--- src/rtl/dft_hijack_ctrl.sv ---
// Control sequencer for a DFT driver-hijack cell: unlock/enable ordering,
// forced-value updates, and synchronized readback checking.
module dft_hijack_ctrl #(
    parameter int UNLOCK_CYC = 4,
    parameter int SETTLE_CYC = 6,
    parameter int HOLD_CYC   = 3,
    parameter int CNT_W      = 4
) (
    input  logic       clk,
    input  logic       rst_n,
    input  logic       cmd_valid,
    output logic       cmd_ready,
    input  logic [1:0] cmd_op,
    input  logic       cmd_value,
    output logic       unlock,
    output logic       ten_hijack,
    output logic       ten_hijacki,
    input  logic       hijack_o,
    output logic       rsp_valid,
    output logic       rsp_pass,
    output logic       rsp_err,
    output logic       rsp_obs,
    output logic       busy
);

    localparam logic [1:0] OP_ENGAGE  = 2'b01;
    localparam logic [1:0] OP_SET     = 2'b10;
    localparam logic [1:0] OP_RELEASE = 2'b11;

    localparam logic [CNT_W-1:0] UNLK_LOAD   = CNT_W'(UNLOCK_CYC - 1);
    localparam logic [CNT_W-1:0] SETTLE_LOAD = CNT_W'(SETTLE_CYC - 1);
    localparam logic [CNT_W-1:0] HOLD_LOAD   = CNT_W'(HOLD_CYC - 1);

    typedef enum logic [2:0] {
        S_OFF, S_UNLK, S_SETTLE, S_CHECK, S_ON, S_REL, S_ERR
    } state_t;

    state_t           state, state_nxt;
    logic [CNT_W-1:0] cnt, cnt_nxt;
    logic             err_on, err_on_nxt;
    logic             ten_hijacki_nxt;
    logic             unlock_nxt, ten_hijack_nxt, cmd_ready_nxt, busy_nxt;
    logic             hijack_o_p0, obs_s;
    logic             cmd_fire;

    assign cmd_fire = cmd_valid && cmd_ready;

    // hijack_o is asynchronous to clk; only obs_s is used downstream
    always_ff @(posedge clk or negedge rst_n) begin
        if (!rst_n) begin
            hijack_o_p0 <= 1'b0;
            obs_s       <= 1'b0;
        end else begin
            hijack_o_p0 <= hijack_o;
            obs_s       <= hijack_o_p0;
        end
    end

    always_ff @(posedge clk or negedge rst_n) begin
        if (!rst_n) begin
            state       <= S_OFF;
            cnt         <= '0;
            err_on      <= 1'b0;
            ten_hijacki <= 1'b0;
            unlock      <= 1'b0;
            ten_hijack  <= 1'b0;
            cmd_ready   <= 1'b0;
            busy        <= 1'b0;
        end else begin
            state       <= state_nxt;
            cnt         <= cnt_nxt;
            err_on      <= err_on_nxt;
            ten_hijacki <= ten_hijacki_nxt;
            unlock      <= unlock_nxt;
            ten_hijack  <= ten_hijack_nxt;
            cmd_ready   <= cmd_ready_nxt;
            busy        <= busy_nxt;
        end
    end

    always_comb begin
        state_nxt       = state;
        cnt_nxt         = (cnt != '0) ? cnt - CNT_W'(1) : cnt;
        err_on_nxt      = err_on;
        ten_hijacki_nxt = ten_hijacki;
        case (state)
            S_OFF: begin
                if (cmd_fire) begin
                    if (cmd_op == OP_ENGAGE) begin
                        state_nxt       = S_UNLK;
                        cnt_nxt         = UNLK_LOAD;
                        ten_hijacki_nxt = cmd_value;
                    end else if (cmd_op == OP_SET || cmd_op == OP_RELEASE) begin
                        state_nxt  = S_ERR;
                        err_on_nxt = 1'b0;
                    end
                end
            end
            S_UNLK: begin
                if (cnt == '0) begin
                    state_nxt = S_SETTLE;
                    cnt_nxt   = SETTLE_LOAD;
                end
            end
            S_SETTLE: begin
                if (cnt == '0) state_nxt = S_CHECK;
            end
            S_CHECK: state_nxt = S_ON;
            S_ON: begin
                if (cmd_fire) begin
                    if (cmd_op == OP_SET) begin
                        state_nxt       = S_SETTLE;
                        cnt_nxt         = SETTLE_LOAD;
                        ten_hijacki_nxt = cmd_value;
                    end else if (cmd_op == OP_RELEASE) begin
                        state_nxt = S_REL;
                        cnt_nxt   = HOLD_LOAD;
                    end else if (cmd_op == OP_ENGAGE) begin
                        state_nxt  = S_ERR;
                        err_on_nxt = 1'b1;
                    end
                end
            end
            S_REL: begin
                if (cnt == '0) begin
                    state_nxt       = S_OFF;
                    ten_hijacki_nxt = 1'b0;
                end
            end
            S_ERR:   state_nxt = err_on ? S_ON : S_OFF;
            default: state_nxt = S_OFF;
        endcase
    end

    // Cell-facing outputs are registered from the next state so they never glitch
    always_comb begin
        unlock_nxt     = 1'b0;
        ten_hijack_nxt = 1'b0;
        cmd_ready_nxt  = (state_nxt == S_OFF) || (state_nxt == S_ON);
        busy_nxt       = !cmd_ready_nxt;
        case (state_nxt)
            S_UNLK, S_REL: unlock_nxt = 1'b1;
            S_SETTLE, S_CHECK, S_ON: begin
                unlock_nxt     = 1'b1;
                ten_hijack_nxt = 1'b1;
            end
            S_ERR: begin
                unlock_nxt     = err_on_nxt;
                ten_hijack_nxt = err_on_nxt;
            end
            default: ;
        endcase

        rsp_valid = 1'b0;
        rsp_pass  = 1'b0;
        rsp_err   = 1'b0;
        rsp_obs   = 1'b0;
        case (state)
            S_CHECK: begin
                rsp_valid = 1'b1;
                rsp_obs   = obs_s;
                rsp_pass  = (obs_s == ten_hijacki);
            end
            S_REL: begin
                if (cnt == '0) begin
                    rsp_valid = 1'b1;
                    rsp_pass  = 1'b1;
                    rsp_obs   = obs_s;
                end
            end
            S_ERR: begin
                rsp_valid = 1'b1;
                rsp_err   = 1'b1;
            end
            default: ;
        endcase
    end

endmodule

--- config.mk ---
export PLATFORM = ihp-sg13g2
export DESIGN_NAME = dft_hijack_ctrl
export DESIGN_NICKNAME = d
export VERILOG_FILES = /design/src/rtl/dft_hijack_ctrl.sv
export SDC_FILE = /design/constraint.sdc
export NUM_CORES = 1
export LEC_CHECK = 0
export BUFFER_PORTS_ARGS = -buffer_cell sg13g2_buf_4
export CORE_AREA = 35 35 98 101
export DETAILED_ROUTE_END_ITERATION = 8
export DIE_AREA = 0 0 133 136
export MAX_ROUTING_LAYER = Metal4
export PLACE_DENSITY = 0.59
export SLEW_MARGIN = 20
export SYNTH_ARGS = -nofsm -noshare
export SYNTH_HDL_FRONTEND = slang
export SYNTH_SLANG_ARGS = --single-unit
export TNS_END_PERCENT = 5
--- constraint.sdc ---
create_clock -name clk -period 2.9 [get_ports clk]
set_input_delay 0.145 -clock clk [delete_from_list [all_inputs] [get_ports clk]]
set_output_delay 0.145 -clock clk [all_outputs]
set_load 0.02 [all_outputs]
## Yosys cells after proc, flatten, opt, wreduce, memory -nomap -nowiden

Index checks and enable logic that the tools add are counted.

- Latch bits: 0
- Input bits: 7
- Register bits after elaboration: 15
- Memories kept: 0
- Bits in writable memories: 0
- Logic and storage cells: 87
- Output and inout port bits: 9
- Bits in read-only memories: 0

- Add/sub/neg operators: 1
- Multipliers: 0
- Shifts and indexed selects: 0
- Reduce and logical (&&, ||, !) cells: 13
- Divide/modulo/power cells: 0
- Bitwise logic cells: 0
- Multiplexer cells: 42
- Eq/ne operators: 21
- $lt $le $gt $ge: 0

Operator list:

| kind | number |
|---|---|
| 3-bit two-way mux | 11 |
| 4-bit two-way mux | 7 |
| 3-bit case mux with 7 select lines | 1 |
| 3-bit == test, second input constant | 6 |
| 1-bit two-way mux | 15 |
| 3-bit by 2-bit == test with 1-bit output, second input constant | 4 |
| 1-bit case mux with 2 select lines | 6 |
| 4-bit case mux with 3 select lines | 1 |
| 2-bit != test, second input constant | 5 |
| 3-bit by 1-bit == test with 1-bit output, second input constant | 2 |
| 3-bit zero test | 2 |
| 6-bit AND reduction | 1 |
| 5-bit OR reduction | 1 |
| 2-bit == test, second input constant | 2 |
| 4-bit zero test | 1 |
| 4-bit nonzero test | 1 |
| 4-bit by 1-bit subtractor with 4-bit output, second input constant | 1 |
| 1-bit case mux with 3 select lines | 1 |
| 3-bit nonzero test | 1 |
| 3-bit OR reduction | 1 |
| 2-bit by 1-bit == test with 1-bit output, second input constant | 1 |
| 1-bit logical OR | 2 |
| 2-bit OR reduction | 1 |
| 1-bit == test | 1 |
| 2 further kinds | 2 |

## Longest topological paths before layout

Gate-level depths: netlist (run 1).

- Depth after elaboration: 9
- Gate-level depth with buffers: 7
- Depth with buffers taken out: 5

## Least setup slack after synthesis (run 1)

No wires, ideal clock.

- Path type: reg2reg
- Start point: register cnt[0]
- End point: register ten_hijack
- Cell stages (with the launch flop): 6
- Clock period less this slack: 0.995 ns
- Slack: 1.905 ns
- Arrival time: 0.863 ns
- Setup time: 0.132 ns
- Buffers on the path: 0
- Data required time: 2.768 ns
- Path through: dfrbpq_1 -> nor4_2 -> a21oi_1 -> or2_2 -> o21ai_1 -> a22oi_1

- Word-level cells in the longest chain between the ends: 6
- Elaborated cells on any way between the ends: 11
- Classes of those cells: 4 x eq/ne; 5 x mux; 2 x reduce/logical

Ends and longest elaborated chain:

| what | RTL line | text |
|---|---|---|
| from (decl) | 39 | `logic [CNT_W-1:0] cnt, cnt_nxt;` |
| from (signal assigned) | 71 | `cnt <= cnt_nxt;` |
| 4-bit zero test * | 100, 106, 125 |  |
| 3-bit two-way mux (on tied branches) | 125, 100, 106 |  |
| 3-bit case mux with 7 select lines * | 86 | `case (state)` |
| 3-bit == test or 3-bit by 2-bit == test with 1-bit output (tied branches) | 141 | `case (state_nxt)` |
| 3-bit OR reduction | - |  |
| 1-bit case mux with 2 select lines * | 141 |  |
| via ten_hijack_nxt | 42 | `logic unlock_nxt, ten_hijack_nxt, cmd_ready_nxt, busy_nxt;` |
| to (signal assigned) | 75 | `ten_hijack <= ten_hijack_nxt;` |
| to (decl) | 16 | `output logic ten_hijack,` |

The timed path passes the listed nets; every way through them passes the cells marked *.
A chain may end at the register's enable or synchronous reset.

## Worst setup path after layout (run 1)

- Start point: register cnt[0]
- End point: output port rsp_pass

- Word-level cells in the longest chain between the ends: 3

Ends and longest elaborated chain:

| what | RTL line | text |
|---|---|---|
| 4-bit zero test | 165 | `if (cnt == '0) begin` |
| 1-bit two-way mux | 165 |  |
| 1-bit case mux with 2 select lines | 158 | `case (state)` |
| to (decl) | 20 | `output logic rsp_pass,` |

Every way passes these cells.

==> summary.md, run 1 <==
| Metric | Value |
|---|---|
| Status | `complete, no violations` |
| Total track usage | `3.44%` |
| Iteration-0 DRC Markers | `28` |
| CTS clk-pin slew, worst paths | `0.05 ns` |
| Initial antenna violation count | `0` |
| Clk network pwr share | `9.7%` |
| Design area | `1850 um2` |
| Setup crit end kind | `primary output` |
| Hold Crit Class | `in -> reg` |
| Multi-input gate area | `760 um2` |
| Max-fanout violation count | `0` |
| CTS resizes | `0` |
| Most numerous cell in the Yosys netlist | `dfrbpq_1` |
| Final worst path period share | `44.6%` |
| Worst reg2reg path depth | `6` |
| VDD IR max | `0.00454 V` |
| Area grow syn2layout | `15.5%` |
| Io pins | `16` |
| CTS tree | `built` |
| Worst slew pin tran | `0.226 ns` |
| Latest clock arrival within the worst-skew pair | `0.18 ns` |
| Slowest stage delay, CP | `0.21 ns` |
| Post-synthesis cell area | `1600 um2` |
| Final HPWL DP | `2560 um` |
| Reg area | `735 um2` |
| Row count | `16` |
| Die Height | `136 um` |
| Fraction of layout cells with a size suffix above 1 | `18.6%` |
| FF+latch count, synth | `15` |
| Max H-tree Level | `2` |
| Post-CTS Hold Buffers | `0` |
| NumNets Final | `137` |
| Post-route antenna net violation count | `0` |
| Hold Path Depth | `1` |
| Synth unique cells | `27` |
| Min Tclk post-route | `1.29 ns` |
| # clock sinks | `15` |
| Global placement routability congestion | `0.600` |
| Crit Path Category | `reg -> out` |
| Synth Warn # | `1` |
| Die extent in x | `133 um` |
| Post-DP Area | `1800 um2` |
| Vias per inst | `6.06` |
| Largest net degree at the start of global routing | `9` |
| Psw | `261 uW` |
| DRC Markers | `0` |
| Post-synth top area share | `45.9%` |
| Deepest clock path buffer count | `2` |
| WL per Instance | `24.0 um` |
| Post-route setup TNS | `0 ns` |
| Final number of hold-violating endpoints | `0` |
| Initial core utilization | `42.1%` |
| Slew margin rel. | `91.0%` |
| Number of global-route vias before repair | `828` |
| Gate power share | `40.5%` |
| Ys flop type | `dfrbpq_1` |
| Leakage | `0.127 uW` |
| N_taps | `0` |
| Unrepaired setup endpoints after global routing | `no` |
| PortBufs | `15` |
| N_diodes | `0` |
| Post-Syn Nets | `114` |
| Max Transition Viols Final | `0` |
| Maxcap violations | `0` |
| GR Overflow Total | `0` |
| CP arrival | `1.15 ns` |
| Clock Skews | `0.00405 ns` |
| Top cells by area, synth | `dfrbpq_1, a21oi_1, o21ai_1` |
| Drt pass-1 iters | `4` |
| Sequential share of the synthesized area | `45.9%` |
| Die area | `18100 um2` |
| Global-route wire length before repair | `4820 um` |
| P_int | `563 uW` |
| Seq pwr share | `49.7%` |
| Final Setup Violations | `0` |
| Vias | `782` |
| CTS buffer count | `5` |
| Startpoint Class | `flip-flop` |
| Core area | `3800 um2` |
| CP Cell Sequence | `nor4_2 > buf_1 > nand3_1 > o21ai_1 > and2_1 > buf_4` |
| WL final | `3100 um` |
| Synthesized area per cell | `15.0 um2` |
| Post-CTS Setup Bufs | `0` |
| CP required | `2.76 ns` |
| CP max stage cell | `dfrbpq_1` |
| Gate Count Post-Synth | `107` |
| Largest area contributor in the netlist | `dfrbpq_1` |
| Fmax | `773 MHz` |
| PD cells | `445 nW/um2` |
| Switching Fraction | `31.7%` |
| Crit path max fanout | `7` |
| Clk root buf | `buf_2` |
| Fill count | `247` |
| Most frequent cells after synthesis | `dfrbpq_1, a21oi_1, nand2_1` |
layer usage:
metal | vias to the layer above | share of wire (%) | track usage (%) | wire [um]
Metal1 | 423 | - | - | -
Metal5 | - | 0 | - | 0
Metal4 | 0 | 2.8 | 0 | 88
Metal3 | 21 | 47 | 4.63 | 1450
Metal2 | 338 | 50 | 5.32 | 1560
worst paths after layout:
kind,startpoint,end,slack [ns]
setup reg to reg,state[1]$_DFF_PN0_,cnt[2]$_DFF_PN0_,1.70
setup / recovery,cnt[0]$_DFF_PN0_,rsp_pass,1.61
max in group asynchronous,rst_n,state[0]$_DFF_PN0_,2.43
hold / removal,hijack_o,hijack_o_p0$_DFF_PN0_,0.05
min in group asynchronous,rst_n,state[2]$_DFF_PN0_,0.18
hold reg to reg,hijack_o_p0$_DFF_PN0_,obs_s$_DFF_PN0_,0.20
per-stage QoR:
step | hold WS [ns] | setup WS [ns] | utilization [%] | std cells | total power (uW)
floorplan | 0.177 | 1.91 | - | 107 | 653
global placement | 0.189 | 1.77 | 47.3 | 123 | 754
detailed placement | 0.190 | 1.76 | 47.3 | 123 | 753
CTS | 0.0342 | 1.57 | 48.7 | 129 | 834
global route | 0.0136 | 1.46 | 48.7 | 129 | 880
finish | 0.0477 | 1.61 | 48.7 | 129 | 824
cells by family (layout without fill, tap and decap cells):
| logic type | count (synthesis) | count (layout) | share of synthesized area [%] |
|---|---|---|---|
| buf+inv | 13 | 35 | 6.68 |
| xor+xnor | 3 | 3 | 2.72 |
| simple gates | 47 | 47 | 26.7 |
| flops | 15 | 15 | 45.9 |
| compound gates | 29 | 29 | 18.0 |
final cells by class:
class                      count  share of cell area (%)
multi-input combinational     79                    41.1
sequential                    15                    39.7
inverter                       8                    2.35
clock inverter                 1                   0.294
clock buffer                   5                    2.45
timing repair buffer          21                    14.1
cells in the final DEF, fill, tap and decap left out, types with 2 or more instances in the layout:
master and count:
and3_1 2, buf_2 5, nand2_1 11, a22oi_1 4, and2_1 6, nor2b_1 3, or2_2 2, nand2b_1 3
buf_1 6, dfrbpq_1 15, nor3_1 2, a21oi_1 12, a221oi_1 2, buf_4 15, nor2_1 7, a21o_1 2
inv_1 9, nand3_1 6, o21ai_1 9, xor2_1 2
flip-flops by register name (all words and copies together) (netlist names):
name / cells
obs_s: 1
ten_hijacki: 1
ten_hijack: 1
state: 3
busy: 1
err_on: 1
unlock: 1
cnt: 4
hijack_o_p0: 1
cmd_ready: 1
power by group through the flow:
stage	clock network, uW	logic [uW]	registers (uW)
after floorplan	0	232	421
after global placement	0	340	414
after detailed placement	0	338	414
after CTS	84.3	339	411
after global routing	92.1	372	415
final	80.3	334	410
worst max-delay path, delay by kind of cell, from the launching register on:
family | cells | cell delay, ns
compound gates | 1 | 0.06
simple gates | 3 | 0.42
flops | 1 | 0.21
buf+inv | 2 | 0.27
Power figures use the tool's default switching activity.
==> run 2, diff against run 1 <==
==> constraint.sdc (replaced) <==
create_clock -name clk -period 1.2 [get_ports clk]
set_input_delay 0.06 -clock clk [delete_from_list [all_inputs] [get_ports clk]]
set_output_delay 0.06 -clock clk [all_outputs]
set_load 0.02 [all_outputs]
==> run 2 against run 1 <==
  * Utilization rose by 1.3 points
  * Wire length rose by 2.9%
  * First-iteration DRC count rose by 39%
  * Combinational power rose to 2.5 times the previous value
  * Largest power group unchanged
==> summary.md, run 2 (synthesized netlist as in run 1, its figures left out) <==
| Metric | Value |
|---|---|
| Deepest clock path buffer count | `2` |
| PortBufs | `15` |
| Fmax | `890 MHz` |
| CP max stage cell | `dfrbpq_1` |
| Metal3 Wirelength | `1580 um` |
| Clk root buf | `buf_2` |
| Biggest register | `cnt` |
| CTS tree | `built` |
| Wl on Metal2 | `1560 um` |
| Area grow syn2layout | `18.7%` |
| Min Tclk post-route | `1.12 ns` |
| Maxcap violations | `0` |
| N_taps | `0` |
| Initial antenna violation count | `0` |
| Max Transition Viols Final | `0` |
| VDD IR max | `0.00776 V` |
| CTS clk-pin slew, worst paths | `0.05 ns` |
| Vias | `808` |
| Most frequent cells in the layout | `dfrbpq_1, buf_4, a21oi_1` |
| Leakage | `0.125 uW` |
| Post-route setup TNS | `0 ns` |
| Iteration-0 DRC Markers | `39` |
| Gate power share | `41.5%` |
| Hold Crit Class | `in -> reg` |
| Die extent in x | `133 um` |
| Io pins | `16` |
| Largest regs | `cnt x4, state x3` |
| Slowest stage delay, CP | `0.23 ns` |
| Total track usage | `3.43%` |
| Highest routed layer | `Metal4` |
| Switching Fraction | `32.0%` |
| Die area | `18100 um2` |
| Crit Path Category | `reg -> out` |
| Post-route antenna net violation count | `0` |
| Row count | `16` |
| Worst reg2reg path depth | `6` |
| WL final | `3190 um` |
| Util after Layout | `50.0%` |
| Status | `complete, no violations` |
| PD cells | `1070 nW/um2` |
| CP arrival | `1.06 ns` |
| Clock Skews | `0.00889 ns` |
| Number of global-route vias before repair | `807` |
| # clock sinks | `15` |
| Final HPWL DP | `2600 um` |
| Setup crit end kind | `primary output` |
| Slew margin rel. | `91.5%` |
| Seq pwr share | `48.8%` |
| Metal4 WL | `55 um` |
| Unrepaired setup endpoints after global routing | `no` |
| Initial core utilization | `42.1%` |
| WL per Instance | `24.0 um` |
| Final worst path period share | `93.7%` |
| DRC Markers | `0` |
| GR Overflow Total | `0` |
| Latest clock arrival within the worst-skew pair | `0.19 ns` |
| CP Cell Sequence | `nor4_2 > buf_1 > nand3_1 > o21ai_1 > and2_1 > buf_8` |
| Global placement routability congestion | `0.599` |
| Core area | `3800 um2` |
| Final Setup Violations | `0` |
| Drt pass-1 iters | `4` |
| Clk network pwr share | `9.7%` |
| P_int | `1390 uW` |
| CP required | `1.14 ns` |
| Fraction of layout cells with a size suffix above 1 | `19.5%` |
| NumNets Final | `141` |
| Largest net degree at the start of global routing | `9` |
| Die Height | `136 um` |
| Global-route wire length before repair | `4820 um` |
| Number of flip-flops in the largest register | `4` |
| N_diodes | `0` |
| Psw | `652 uW` |
| Final number of hold-violating endpoints | `0` |
| Startpoint Class | `flip-flop` |
| Max-fanout violation count | `0` |
| Vias per inst | `6.08` |
| Hold Path Depth | `3` |
| CTS buffer count | `5` |
| Max H-tree Level | `2` |
| Crit path max fanout | `4` |
| Worst slew pin tran | `0.212 ns` |
[run 2: final timing paths]
path	startpoint	end	slack (ns)
hold / removal	cmd_value	ten_hijacki$_DFFE_PN0P_	0.06
setup reg to reg	cnt[2]$_DFF_PN0_	state[2]$_DFF_PN0_	0.11
max in group asynchronous	rst_n	busy$_DFF_PN0_	0.83
hold reg to reg	hijack_o_p0$_DFF_PN0_	obs_s$_DFF_PN0_	0.20
min in group asynchronous	rst_n	state[2]$_DFF_PN0_	0.09
setup / recovery	cnt[2]$_DFF_PN0_	rsp_pass	0.08
[run 2: cell type report]
cell class,count,area (um2)
Multi-Input combinational cell,79,760
Sequential cell,15,737
Fill cell,245,1900
Timing Repair Buffer,25,310
Inverter,8,43.5
Clock buffer,5,45.4
Clock inverter,1,5.44
[run 2: timing repair]
action | 4_1_cts | 5_1_grt
setup buffers | 1 | 0
hold buffers | 1 | 0
resized for setup | 0 | 3
pin swaps | 1 | 2
hold endpoints to repair | 1 | 0
setup endpoints to repair | 3 | 3
cloned | 0 | 0
[run 2: critical path: cells and delay by family, from the launching register on]
kind | cells | cell delay (ns)
and+or+nand+nor | 3 | 0.39
DFF | 1 | 0.23
buffers and inverters | 2 | 0.20
AOI/OAI and AO/OA | 1 | 0.06
[run 2: power by group through the flow]
stage	Clock [uW]	Sequential [uW]	Combinational, uW
final	198	996	845
after global routing	226	1010	937
after floorplan	0	1020	562
after detailed placement	0	1000	829
after global placement	0	1000	836
after CTS	205	994	843
[run 2: metal layers]
layer | GRT usage (%) | up-vias
Metal4 | 0 | 0
Metal3 | 4.49 | 11
Metal2 | 5.48 | 364
Metal1 | - | 433
Metal5 | - | -
[run 2: stage by stage]
step | instance area, um2 | worst slack (ns) | power [uW] | std cells | hold slack (ns)
2_1_floorplan | 1600 | 0.205 | 1580 | 107 | 0.0922
3_3_place_gp | 1810 | 0.0630 | 1840 | 125 | 0.153
3_5_place_dp | 1810 | 0.0894 | 1830 | 125 | 0.153
4_1_cts | 1890 | 0.0543 | 2040 | 133 | 0.0610
5_1_grt | 1900 | 0.000464 | 2170 | 133 | 0.0552
6_report | 1900 | 0.0759 | 2040 | 133 | 0.0645
